`config.mk`:
```
export PLATFORM = asap7
export DESIGN_NAME = sfr_bus_arbiter_flat
export DESIGN_NICKNAME = d
export VERILOG_FILES = /design/src/rtl/sfr_bus_arbiter_if.sv /design/src/rtl/sfr_bus_arbiter.sv /design/src/flat_wrapper.sv
export SDC_FILE = /design/constraint.sdc
export NUM_CORES = 1
export LEC_CHECK = 0
export BUFFER_PORTS_ARGS = -buffer_cell BUFx2_ASAP7_75t_R
export CAP_MARGIN = 40
export CORE_UTILIZATION = 50
export CORNER = BC
export DETAILED_ROUTE_END_ITERATION = 6
export PLACE_DENSITY = 0.92
export SLEW_MARGIN = 20
export SYNTH_ARGS = -nofsm -noshare
export SYNTH_HDL_FRONTEND = slang
export SYNTH_SLANG_ARGS = --single-unit
export TNS_END_PERCENT = 10
```
`constraint.sdc`:
```
# times in ps, capacitances in fF
create_clock -name clk -period 200 [get_ports clk]
set_input_delay 30 -clock clk [delete_from_list [all_inputs] [get_ports clk]]
set_output_delay 30 -clock clk [all_outputs]
set_load 10 [all_outputs]
```
`src/rtl/sfr_bus_arbiter_if.sv`:
```
// Requester-side port bundle of the SFR bus arbiter (one instance per requester).
// master: the requester (core or peripheral unit) drives request fields, receives completion.
// slave : the arbiter receives request fields and drives ack/err/rdata/rbit.
//   req     level request, held until ack
//   we      1 = write, 0 = read
//   is_bit  1 = bit access, 0 = byte access
//   addr    byte address, or direct bit address in bit mode
//   wdata   byte write data; wbit = bit write data
//   ack     one-cycle completion pulse; err qualifies it (address below SFR base)
//   rdata   read byte, valid in the ack cycle; rbit = read bit, valid in the ack cycle
interface sfr_bus_arbiter_if #(
  parameter int AW = 8,
  parameter int DW = 8
);
  logic          req;
  logic          we;
  logic          is_bit;
  logic [AW-1:0] addr;
  logic [DW-1:0] wdata;
  logic          wbit;
  logic          ack;
  logic          err;
  logic [DW-1:0] rdata;
  logic          rbit;

  modport master (
    output req, we, is_bit, addr, wdata, wbit,
    input  ack, err, rdata, rbit
  );

  modport slave (
    input  req, we, is_bit, addr, wdata, wbit,
    output ack, err, rdata, rbit
  );
endinterface

```
`src/rtl/sfr_bus_arbiter.sv`:
```
// Two-port round-robin arbiter and access sequencer for the SFR bank (A = core, B = peripheral/irq unit).
// Latency from the request-sampling edge: write/error ack at +1 cycle, read ack at +2 cycles.
// Backpressure: requests are levels held until ack; the FSM always returns through IDLE, so
//   one write per 2 cycles and one read per 3 cycles at most.
// Ports: clk, reset (async, active-low); port_a/port_b requester bundles (slave side);
//   sfr_addr/sfr_en/sfr_oe/sfr_Bb/sfr_pos/sfr_din/sfr_bin drive the SFR register file,
//   sfr_dout/sfr_bout are its registered outputs.
module sfr_bus_arbiter #(
  parameter int          AW       = 8,
  parameter int          DW       = 8,
  parameter int unsigned SFR_BASE = 'h80
) (
  input  logic          clk,
  input  logic          reset,
  sfr_bus_arbiter_if.slave port_a,
  sfr_bus_arbiter_if.slave port_b,
  output logic [AW-1:0] sfr_addr,
  output logic          sfr_en,
  output logic          sfr_oe,
  output logic          sfr_Bb,
  output logic [DW-1:0] sfr_pos,
  output logic [DW-1:0] sfr_din,
  output logic          sfr_bin,
  input  logic [DW-1:0] sfr_dout,
  input  logic          sfr_bout
);

  localparam logic [AW-1:0] BASE    = AW'(SFR_BASE);
  localparam logic [DW-1:0] POS_ONE = DW'(1);

  typedef enum logic [2:0] {IDLE, WR, RD, CAP, ERR} state_t;

  state_t        state;
  logic          gnt_b;    // granted port of the transaction in flight (1 = B)
  logic          last_b;   // port granted most recently (1 = B)
  logic          lat_bit;  // latched access mode, steers read data in CAP
  logic          ack_a, ack_b, err_a, err_b;

  logic          pick_b;
  logic          any_req;
  logic          sel_we, sel_bit, sel_wbit;
  logic [AW-1:0] sel_addr;
  logic [DW-1:0] sel_wdata;

  // B wins only when A is idle or when A was served last.
  assign any_req = port_a.req | port_b.req;
  assign pick_b  = port_b.req & (~port_a.req | ~last_b);

  always_comb begin
    sel_we    = port_a.we;
    sel_bit   = port_a.is_bit;
    sel_addr  = port_a.addr;
    sel_wdata = port_a.wdata;
    sel_wbit  = port_a.wbit;
    if (pick_b) begin
      sel_we    = port_b.we;
      sel_bit   = port_b.is_bit;
      sel_addr  = port_b.addr;
      sel_wdata = port_b.wdata;
      sel_wbit  = port_b.wbit;
    end
  end

  always_ff @(posedge clk or negedge reset) begin
    if (!reset) begin
      state    <= IDLE;
      gnt_b    <= 1'b0;
      last_b   <= 1'b1;
      lat_bit  <= 1'b0;
      ack_a    <= 1'b0;
      ack_b    <= 1'b0;
      err_a    <= 1'b0;
      err_b    <= 1'b0;
      sfr_en   <= 1'b0;
      sfr_oe   <= 1'b0;
      sfr_Bb   <= 1'b1;
      sfr_addr <= '0;
      sfr_pos  <= '0;
      sfr_din  <= '0;
      sfr_bin  <= 1'b0;
    end else begin
      // Strobes and completion flags are single-cycle pulses by default.
      ack_a  <= 1'b0;
      ack_b  <= 1'b0;
      err_a  <= 1'b0;
      err_b  <= 1'b0;
      sfr_en <= 1'b0;
      sfr_oe <= 1'b0;
      case (state)
        IDLE: begin
          if (any_req) begin
            gnt_b   <= pick_b;
            last_b  <= pick_b;
            lat_bit <= sel_bit;
            sfr_din <= sel_wdata;
            sfr_bin <= sel_wbit;
            // Bit addresses select the byte SFR at the 8-aligned base plus a one-hot lane.
            if (sel_bit) begin
              sfr_Bb   <= 1'b0;
              sfr_addr <= {sel_addr[AW-1:3], 3'b000};
              sfr_pos  <= POS_ONE << sel_addr[2:0];
            end else begin
              sfr_Bb   <= 1'b1;
              sfr_addr <= sel_addr;
              sfr_pos  <= '0;
            end
            if (sel_addr < BASE) begin
              state <= ERR;
              ack_a <= ~pick_b;
              ack_b <= pick_b;
              err_a <= ~pick_b;
              err_b <= pick_b;
            end else if (sel_we) begin
              state  <= WR;
              sfr_en <= 1'b1;
              ack_a  <= ~pick_b;
              ack_b  <= pick_b;
            end else begin
              state  <= RD;
              sfr_oe <= 1'b1;
            end
          end
        end
        RD: begin
          // SFR file registers its outputs on this edge; they are valid during CAP.
          state <= CAP;
          ack_a <= ~gnt_b;
          ack_b <= gnt_b;
        end
        WR, CAP, ERR: state <= IDLE;
        default:      state <= IDLE;
      endcase
    end
  end

  assign port_a.ack   = ack_a;
  assign port_b.ack   = ack_b;
  assign port_a.err   = err_a;
  assign port_b.err   = err_b;
  // Read data is a pass-through of the registered SFR outputs, gated to the ack cycle.
  assign port_a.rdata = (state == CAP && !gnt_b && !lat_bit) ? sfr_dout : '0;
  assign port_b.rdata = (state == CAP &&  gnt_b && !lat_bit) ? sfr_dout : '0;
  assign port_a.rbit  = (state == CAP && !gnt_b &&  lat_bit) ? sfr_bout : 1'b0;
  assign port_b.rbit  = (state == CAP &&  gnt_b &&  lat_bit) ? sfr_bout : 1'b0;

endmodule

```
`src/flat_wrapper.sv`:
```
// flat-port wrapper written by rule: the top's interface ports become plain ports
module sfr_bus_arbiter_flat 
#(
  parameter int          AW       = 8,
  parameter int          DW       = 8,
  parameter int unsigned SFR_BASE = 'h80
)
  (clk, reset, sfr_addr, sfr_en, sfr_oe, sfr_Bb, sfr_pos, sfr_din, sfr_bin, sfr_dout, sfr_bout, port_a_req, port_a_we, port_a_is_bit, port_a_addr, port_a_wdata, port_a_wbit, port_a_ack, port_a_err, port_a_rdata, port_a_rbit, port_b_req, port_b_we, port_b_is_bit, port_b_addr, port_b_wdata, port_b_wbit, port_b_ack, port_b_err, port_b_rdata, port_b_rbit);
  sfr_bus_arbiter_if #(.AW(AW), .DW(DW)) port_a_i ();
  sfr_bus_arbiter_if #(.AW(AW), .DW(DW)) port_b_i ();
  input  logic clk;
  input  logic reset;
  output logic [AW-1:0] sfr_addr;
  output logic sfr_en;
  output logic sfr_oe;
  output logic sfr_Bb;
  output logic [DW-1:0] sfr_pos;
  output logic [DW-1:0] sfr_din;
  output logic sfr_bin;
  input  logic [DW-1:0] sfr_dout;
  input  logic sfr_bout;
  input wire logic [$bits(port_a_i.req)-1:0] port_a_req;
  input wire logic [$bits(port_a_i.we)-1:0] port_a_we;
  input wire logic [$bits(port_a_i.is_bit)-1:0] port_a_is_bit;
  input wire logic [$bits(port_a_i.addr)-1:0] port_a_addr;
  input wire logic [$bits(port_a_i.wdata)-1:0] port_a_wdata;
  input wire logic [$bits(port_a_i.wbit)-1:0] port_a_wbit;
  output wire logic [$bits(port_a_i.ack)-1:0] port_a_ack;
  output wire logic [$bits(port_a_i.err)-1:0] port_a_err;
  output wire logic [$bits(port_a_i.rdata)-1:0] port_a_rdata;
  output wire logic [$bits(port_a_i.rbit)-1:0] port_a_rbit;
  input wire logic [$bits(port_b_i.req)-1:0] port_b_req;
  input wire logic [$bits(port_b_i.we)-1:0] port_b_we;
  input wire logic [$bits(port_b_i.is_bit)-1:0] port_b_is_bit;
  input wire logic [$bits(port_b_i.addr)-1:0] port_b_addr;
  input wire logic [$bits(port_b_i.wdata)-1:0] port_b_wdata;
  input wire logic [$bits(port_b_i.wbit)-1:0] port_b_wbit;
  output wire logic [$bits(port_b_i.ack)-1:0] port_b_ack;
  output wire logic [$bits(port_b_i.err)-1:0] port_b_err;
  output wire logic [$bits(port_b_i.rdata)-1:0] port_b_rdata;
  output wire logic [$bits(port_b_i.rbit)-1:0] port_b_rbit;
  assign port_a_i.req = port_a_req;
  assign port_a_i.we = port_a_we;
  assign port_a_i.is_bit = port_a_is_bit;
  assign port_a_i.addr = port_a_addr;
  assign port_a_i.wdata = port_a_wdata;
  assign port_a_i.wbit = port_a_wbit;
  assign port_a_ack = port_a_i.ack;
  assign port_a_err = port_a_i.err;
  assign port_a_rdata = port_a_i.rdata;
  assign port_a_rbit = port_a_i.rbit;
  assign port_b_i.req = port_b_req;
  assign port_b_i.we = port_b_we;
  assign port_b_i.is_bit = port_b_is_bit;
  assign port_b_i.addr = port_b_addr;
  assign port_b_i.wdata = port_b_wdata;
  assign port_b_i.wbit = port_b_wbit;
  assign port_b_ack = port_b_i.ack;
  assign port_b_err = port_b_i.err;
  assign port_b_rdata = port_b_i.rdata;
  assign port_b_rbit = port_b_i.rbit;
  sfr_bus_arbiter #(.AW(AW), .DW(DW), .SFR_BASE(SFR_BASE)) u_core (.clk(clk), .reset(reset), .port_a(port_a_i), .port_b(port_b_i), .sfr_addr(sfr_addr), .sfr_en(sfr_en), .sfr_oe(sfr_oe), .sfr_Bb(sfr_Bb), .sfr_pos(sfr_pos), .sfr_din(sfr_din), .sfr_bin(sfr_bin), .sfr_dout(sfr_dout), .sfr_bout(sfr_bout));
endmodule
```
==> impl_metrics.ini, run 1 <==
[pwr]
p_int_uw = 893
p_sw_uw = 867
powerDensity_nw_per_um2 = 40100
ir_drop_v = 0.00873
power.leakage_uw = 0.0245
fin_total_pwr_uw = 1760
pwr-share-clk_pct = 9.1
combPwrFrac_pct = 62.4
power_frac_seq_pct = 28.5
switching_share_pct = 49.3

[global_route]
globalRouteOverflowTotal = 0
first_global_vias = 2559
grt_max_degree = 23
gr-usage-all-layers_pct = 9.29
grt_pass1_wl_um = 1170

[critical_path]
arrival_ps = 182
endpoint_kind = primary output
crit_slowest_cell = DFFASRHQNx1
worstPathCellList = INVx1 -> AND3x4 -> AND3x4 -> AND2x2 -> BUFx6f
cp_slowest_stage_delay_ps = 46
critical_path_class = flop to primary output
path_common_cell = AND3x4
required_ps = 170
critPathMaxFanout = 8
start_kind = flop

[synth]
yosysWarnings = 1
synth-xor-area-share_pct = 0
synth_compound_area_share_pct = 19.4
yosys.area_share.simple_pct = 24.2
netlist_area_um2 = 31.0
yosysUniqueCellTypes = 24
synth_comb_area_leader = simple AND/OR/NAND/NOR gates
yosysSeqAreaShare_pct = 46.5
synth_adder_area_share_pct = 0
netlist_instances = 231
avgSynthCellArea_um2 = 0.134
ys_seq_elements = 38

[die]
placementRows = 28
die-area_um2 = 97.4
ios = 101
die_h_um = 9.87
start_util_pct = 52.3
core-area_um2 = 59.2
die_w_um = 9.87

[finish]
antenna_cells = 0
finalInstanceArea_um2 = 43.9
multi_input_comb_area_um2 = 13.9
nets = 428
final_util_pct = 74.1
register_area_um2 = 14.4
syn_to_final_growth_pct = 41.7
fill_cells = 311
drive_gt1_share_pct = 51.9

[routing]
drc = 0
m2_length_um = 212
ant_nets = 0
vias = 2619
drt_iter0_markers = 35
wl_m4_um = 87
drt-total-wl_um = 723
viasPerCell = 6.03
drt_pre_antenna_iters = 2
wl_per_cell_um = 1.67
m3_length_um = 360

[clock_tree]
h-tree-depth = 2
clk_pin_slew_ps = 27
worstSkewPairLatency_ps = 39
tritoncts = built
clkSinkCount = 38
cts_max_path_buffers = 2
cts_inserted_buffers = 5
root_buffer = BUFx2

[sta]
fin_ws_ps = -12.5
worst_pin_slew_ps = 76.0
finalMaxSlewViolations = 0
max_slew_margin_pct = 76.3
fin_skew_ps = 3.57
rsz0062_at_grt = yes
fin_crit_ps = 212
hold_viol = 0
setup_viol = 18
finalCritPeriodShare_pct = 106
max_freq_mhz = 4710

[hold_path]
hp-class = input port to flop

[placement]
dpl_cell_area_um2 = 41.3
gp_congestion = 0.570
numPortBuffers = 100
hpwl_um = 569

[status]
violations = setup timing
status = complete, but fails checks

[flow_run]
drv_cap = 0
==> timing repair <==
item	CTS	global route
endpoints found under the setup margin	18	18
pin swaps	1	1
hold buffers	1	0
setup buffers	1	1
gates resized for setup	56	4
gates cloned	0	0
endpoints found under the hold margin	19	0
==> cells in the mapped netlist <==
master / instances / area [um^2]
OAI21x1: 6 / 0.700
OAI22x1: 8 / 1.17
AND3x2: 1 / 0.102
OA211x2: 4 / 0.467
AOI21x1: 4 / 0.467
OA21x2: 18 / 1.84
BUFx2: 3 / 0.219
AOI211x1: 1 / 0.175
AO21x2: 1 / 0.102
AND4x1: 2 / 0.204
AND3x1: 9 / 0.787
TIEHIx1: 1 / 0.0437
OR2x2: 2 / 0.175
BUFx6f: 3 / 0.437
NAND2x1: 7 / 0.612
AO21x1: 10 / 0.875
OR3x1: 18 / 1.57
AND3x4: 1 / 0.204
INVx1: 42 / 1.84
AO32x1: 2 / 0.233
DFFASRHQNx1: 38 / 14.4
INVx2: 1 / 0.0583
AND2x2: 44 / 3.85
BUFx3: 5 / 0.437
==> routing by layer <==
metal	part of all wire [%]	up-vias	global-route usage, %
M4	12	71	4.05
M6	0	0	0
M7	0	-	0
M5	8.4	2	4.74
M1	-	995	-
M3	50	206	19.3
M2	29	1345	17.4
==> state kept, by name, indices dropped and copies added, names as in the netlist, 3 cells and up <==
signal / flops
u_core.sfr_din: 8
u_core.sfr_pos: 8
u_core.sfr_addr: 8
u_core.state: 3
==> power groups by stage <==
stage | clock network, uW | logic (uW) | registers (uW)
floorplan | 0 | 889 | 502
global placement | 0 | 1070 | 508
detailed placement | 0 | 1070 | 511
CTS | 161 | 1100 | 502
global route | 168 | 1140 | 508
finish | 160 | 1100 | 502
==> layout make-up <==
class                   instances  area share (%)
multi-input cells             138            31.6
clock buffers                   6            1.23
well taps                      56            3.72
clock inverters                 2           0.332
repair buffers                113            22.2
inverters                      43            4.32
tie cells                      38            3.79
flip-flops and latches         38            32.8
==> final timing paths <==
check	start	to	slack [ps]	depth (start not counted)
max in group asynchronous	reset	u_core.state[1]	132	3
hold reg to reg	u_core.sfr_Bb	u_core.sfr_Bb	39	1
min in group asynchronous	reset	u_core.sfr_din[0]	8	2
setup reg to reg	u_core.state[2]	u_core.sfr_pos[7]	9	5
setup / recovery	u_core.state[1]	port_a_rdata[0]	-12	5
hold / removal	port_a_addr[7]	u_core.port_a.err	4	3
==> cells by family after synthesis <==
logic type | count (synthesis)
simple gates | 84
compound gates | 54
buf+inv | 54
flops | 38
other cells | 1
==> cell usage in the layout, fill, tap and decap left out, drive strengths merged, types with 4 or more instances in the layout <==
cell / n
OA211: 4
AND2: 44
AO21: 11
OR3: 18
DFFASRHQN: 38
BUF: 119
NAND2: 7
OAI21: 6
OA21: 18
TIEHI: 38
INV: 45
AND3: 11
OAI22: 8
AOI21: 4
==> through the flow <==
stage / hold WS (ps) / TNS (ps) / instances / worst slack [ps]
5_1_grt: 2.51 / -301 / 434 / -17.8
4_1_cts: 3.45 / -175 / 433 / -11.5
6_report: 3.65 / -205 / 434 / -12.5
3_5_place_dp: 38.7 / 0 / 423 / 12.6
2_1_floorplan: 4.21 / 0 / 268 / 23.4
3_3_place_gp: 38.0 / 0 / 423 / 16.5
==> critical path: cells and delay by family, from the launching register on <==
kind | cells | cell delay, ps
and+or+nand+nor | 3 | 66
buffers and inverters | 2 | 29
DFF | 1 | 46
Power figures use the tool's default switching activity.
==> run 2, diff against run 1 <==
--- a/config.mk
+++ b/config.mk
@@ -10,6 +10,7 @@
 export CORE_UTILIZATION = 50
 export CORNER = BC
 export DETAILED_ROUTE_END_ITERATION = 6
+export MAX_ROUTING_LAYER = M5
 export PLACE_DENSITY = 0.92
 export SLEW_MARGIN = 20
 export SYNTH_ARGS = -nofsm -noshare
==> run 2 against run 1 <==
  * The flow still finishes with violations (setup timing)
  * Core utilization hardly changed
  * Combinational power about the same
  * Largest cell class unchanged
  * Final cell count shrank 0.23%
  * Critical path depth did not move
  * Die area unchanged
  * Routed wire length shrank 1.7%
==> impl_metrics.ini, run 2 (synthesis gave the netlist of run 1 again) <==
[status]
status = complete, but fails checks
violations = setup timing

[finish]
syn_to_final_growth_pct = 41.8
reg.largest.list = u_core.sfr_addr (8), u_core.sfr_din (8), u_core.sfr_pos (8)
multi_input_comb_area_um2 = 14.0
fin_cells = 433
antenna_cells = 0
register_area_um2 = 14.4
layout_common_cells = 88 x BUFx2, 42 x INVx1, 42 x AND2x2
fill_cells = 312
final_common_cell = BUFx2
nets = 427
drive_gt1_share_pct = 51.7

[critical_path]
r2r_cells = 6
r2r_slack_ps = 10
arrival_ps = 183
worstReg2RegStart = u_core.state[2]
start_kind = flop
required_ps = 170
critPathMaxFanout = 8
endpoint_kind = primary output
r2r_end = u_core.port_a.err
critical_path_class = flop to primary output

[sta]
fin_ws_ps = -12.9
worst_pin_slew_ps = 74.4
fin_crit_ps = 213
finalCritPeriodShare_pct = 106
max_slew_margin_pct = 76.8
rsz0062_at_grt = yes
finalMaxSlewViolations = 0
setup_viol = 16
max_freq_mhz = 4700
fin_skew_ps = 3.72
holdWs_ps = 4.28
hold_viol = 0

[placement]
numPortBuffers = 100
gp_congestion = 0.629
hpwl_um = 563
dp.cells = 423

[die]
die-area_um2 = 97.4
die_w_um = 9.87
die_h_um = 9.87
placementRows = 28
ios = 101
start_util_pct = 52.3
core-area_um2 = 59.2

[global_route]
grt_pass1_wl_um = 1160
gr-usage-all-layers_pct = 11.9
first_global_vias = 2554
globalRouteOverflowTotal = 0
grt_max_degree = 23

[hold_path]
hp-class = input port to flop
min_to = u_core.port_a.err
min_path_cells = 3
hp-start = port_a_addr[7]

[pwr]
ir_drop_v = 0.00874
powerDensity_nw_per_um2 = 40000
power.leakage_uw = 0.0246

[clock_tree]
clk_pin_slew_ps = 26
cts_max_path_buffers = 2
root_buffer = BUFx2
tritoncts = built
clkSinkCount = 38
cts_inserted_buffers = 5
h-tree-depth = 2
worstSkewPairLatency_ps = 39

[routing]
m3_length_um = 349
viasPerCell = 6.05
m2_length_um = 229
drc = 0
vias = 2618
drt_iter0_markers = 33
wl_per_cell_um = 1.64
drt-total-wl_um = 711
drt_pre_antenna_iters = 2
wl_m4_um = 68
ant_nets = 0

[flow_run]
drv_cap = 0
[run 2: metrics by stage]
step	util (%)	area [um^2]	setup TNS, ps	total power [uW]	setup slack [ps]
CTS	73.8	43.7	-163	1760	-10.7
global route	74.2	43.9	-305	1810	-20.0
detailed placement	69.8	41.3	0	1580	12.5
floorplan	-	32.6	0	1390	23.4
global placement	69.8	41.3	0	1580	16.4
finish	74.2	43.9	-192	1760	-12.9
[run 2: how the worst max path moves through the flow]
| stage | start | to | slack (ps) | depth (start not counted) |
|---|---|---|---|---|
| final | u_core.state[1] | port_b_rdata[4] | -13 | 5 |
| after global routing | u_core.state[1] | port_b_rdata[6] | -20 | 5 |
| after CTS | u_core.state[1] | port_b_rdata[2] | -11 | 5 |
| after detailed placement | u_core.state[1] | port_b_rdata[2] | 12 | 5 |
| after global placement | u_core.state[1] | port_b_rdata[5] | 16 | 5 |
| after floorplan | u_core.state[1] | port_a_rdata[0] | 23 | 4 |
[run 2: power breakdown]
| part | leakage [uW] | total, uW | switching [uW] | internal (uW) |
|---|---|---|---|---|
| clock network | 0.000468 | 159 | 97.5 | 61.9 |
| registers | 0.00427 | 502 | 66.5 | 435 |
| logic | 0.0198 | 1100 | 702 | 395 |
| total | 0.0246 | 1760 | 866 | 892 |
[run 2: critical path, cell delays in order (launching register included)]
cell and delay, ps:
DFFASRHQNx1 46, INVx1 13, AND3x4 24, AND3x4 25, AND2x2 18, BUFx6f 16
[run 2: final cells by class]
cell class | count | area share (%)
sequential | 38 | 32.8
clock buffer | 6 | 1.23
timing repair buffer | 112 | 21.9
tap | 56 | 3.72
multi-input combinational | 138 | 31.9
inverter | 43 | 4.32
tie | 38 | 3.78
clock inverter | 2 | 0.332
[run 2: repair_timing]
action / 4_1_cts / 5_1_grt
endpoints found under the hold margin: 19 / 0
hold buffers: 1 / 0
pin swaps: 1 / 3
resized for setup: 56 / 6
setup buffers: 1 / 0
endpoints found under the setup margin: 18 / 18
[run 2: metal layers]
layer / part of all wire, % / GRT usage (%) / vias to the layer above
M6: 0 / - / 0
M7: 0 / - / -
M5: 8.9 / 5.04 / 0
M4: 9.6 / 3.02 / 74
M1: - / - / 993
M3: 49 / 18.9 / 191
M2: 32 / 18.0 / 1360
==> run 3, diff against run 2 <==
--- a/config.mk
+++ b/config.mk
@@ -11,7 +11,7 @@
 export CORNER = BC
 export DETAILED_ROUTE_END_ITERATION = 6
 export MAX_ROUTING_LAYER = M5
-export PLACE_DENSITY = 0.92
+export PLACE_DENSITY = 0.82
 export SLEW_MARGIN = 20
 export SYNTH_ARGS = -nofsm -noshare
 export SYNTH_HDL_FRONTEND = slang
==> run 3 against run 2 <==
  * Critical path depth is 1 lower
  * Hold slack worse by 1.2 ps
  * Setup slack improved by 1.2 ps
  * Routed wire length fell by 6.0%
  * The flow still finishes with violations (setup timing)
  * Total power increased by 1.8%
  * Combinational power is essentially flat
  * Highest routed layer unchanged
  * Clock skew down 0.82 ps
  * Largest cell class unchanged
==> impl_metrics.ini, run 3 (synthesis gave the netlist of run 1 again) <==
[status]
status = complete, but fails checks
violations = setup timing

[critical_path]
r2r_cells = 6
critPathMaxFanout = 8
start_kind = flop
critical_path_class = flop to primary output
required_ps = 170
endpoint_kind = primary output
worstReg2RegStart = u_core.state[1]
worstSetupStartpoint = u_core.state[2]
r2r_slack_ps = 15
arrival_ps = 182

[global_route]
first_global_vias = 2426
gr-usage-all-layers_pct = 11.1
grt_pass1_wl_um = 1080
globalRouteOverflowTotal = 0
grt_max_degree = 25

[die]
core-area_um2 = 59.2
placementRows = 28
die_w_um = 9.87
die-area_um2 = 97.4
ios = 101
die_h_um = 9.87
start_util_pct = 52.3

[placement]
dp.cells = 422
gp_congestion = 0.645
numPortBuffers = 100
hpwl_um = 540

[routing]
ant_nets = 0
m2_length_um = 229
viasPerCell = 5.83
drt_pre_antenna_iters = 4
m3_length_um = 303
drc = 0
topRoutingLayerUsed = M5
wl_per_cell_um = 1.55
wl_m4_um = 69
drt_iter0_markers = 51
drt-total-wl_um = 668
vias = 2512

[clock_tree]
worstSkewPairLatency_ps = 39
clkSinkCount = 38
h-tree-depth = 2
clk_pin_slew_ps = 27
tritoncts = built
cts_max_path_buffers = 2
cts_inserted_buffers = 5
root_buffer = BUFx2

[sta]
fin_skew_ps = 2.90
fin_ws_ps = -11.7
setup_viol = 16
fin_crit_ps = 212
hold_viol = 0
holdWs_ps = 3.05
final.setup.tns_ps = -168
rsz0062_at_grt = yes
finalCritPeriodShare_pct = 106
max_freq_mhz = 4720
finalMaxSlewViolations = 0
max_slew_margin_pct = 74.0
worst_pin_slew_ps = 83.1

[finish]
reg.largest.list = u_core.sfr_addr (8), u_core.sfr_din (8), u_core.sfr_pos (8)
antenna_cells = 0
nets = 425
syn_to_final_growth_pct = 41.8
drive_gt1_share_pct = 51.5
fin_cells = 431
layout_common_cells = 88 x BUFx2, 44 x AND2x2, 42 x INVx1
fill_cells = 320
final_common_cell = BUFx2

[pwr]
powerDensity_nw_per_um2 = 40800
switching_share_pct = 48.0
p_sw_uw = 859
p_int_uw = 930
power_frac_seq_pct = 28.2
combPwrFrac_pct = 60.6
power.leakage_uw = 0.0245
pwr-share-clk_pct = 11.3
ir_drop_v = 0.00916

[hold_path]
hp-start = port_a_addr[7]
min_path_cells = 3
hp-class = input port to flop

[flow_run]
drv_cap = 0
==> run 3: cell types whose count changed in the layout (fill, tap and decap cells not counted), sizes merged <==
cell / delta
BUF: -1
INV: -1
==> run 3: through the flow <==
stage	util (%)	total power, uW	cell area, um^2	worst slack (ps)
floorplan	-	1390	32.6	23.4
finish	74.2	1790	43.9	-11.7
CTS	74.0	1790	43.8	-11.3
detailed placement	69.7	1580	41.3	13.2
global route	74.2	1840	43.9	-17.4
global placement	69.7	1580	41.3	16.4
==> run 3: cell type report <==
cell class                      instances  area (um^2)  area share (%)
Inverter                               43         1.90            4.32
Sequential cell                        38         14.4            32.8
Clock inverter                          1       0.0729           0.166
Clock buffer                            7        0.831            1.89
Timing Repair Buffer                  110         9.52            21.7
Tap cell                               56         1.63            3.72
Tie cell                               38         1.66            3.79
Multi-Input combinational cell        138         13.9            31.6
==> run 3: path summary, 6_finish.rpt <==
check | endpoint
hold / removal | u_core.port_a.err
hold reg to reg | u_core.sfr_Bb
max in group asynchronous | u_core.port_a.ack
setup reg to reg | u_core.sfr_din[3]
min in group asynchronous | u_core.sfr_din[3]
setup / recovery | port_b_rdata[2]
==> run 3: layer usage <==
| metal | track usage [%] | vias up |
|---|---|---|
| M1 | - | 989 |
| M2 | 17.1 | 1287 |
| M3 | 16.6 | 172 |
| M4 | 3.39 | 64 |
| M5 | 5.12 | 0 |
| M6 | - | 0 |
| M7 | - | - |
==> run 3: what timing repair did <==
item / in CTS / in global routing
pin swaps: 1 / 1
endpoints found under the hold margin: 4 / 0
hold buffers: 1 / 0
setup buffers: 0 / 0
gates resized for setup: 56 / 4
setup endpoints to repair: 18 / 18
==> run 3: power by group through the flow <==
| stage | logic [uW] | registers, uW | clock network [uW] |
|---|---|---|---|
| floorplan | 889 | 502 | 0 |
| global placement | 1070 | 510 | 0 |
| detailed placement | 1070 | 511 | 0 |
| CTS | 1090 | 505 | 202 |
| global route | 1120 | 510 | 210 |
| finish | 1080 | 504 | 202 |
==> run 3: worst max-delay path, stage by stage (launching register included) <==
cell         delay [ps]
DFFASRHQNx1          55
AND3x4               27
AND3x4               25
AND2x2               18
BUFx6f               16
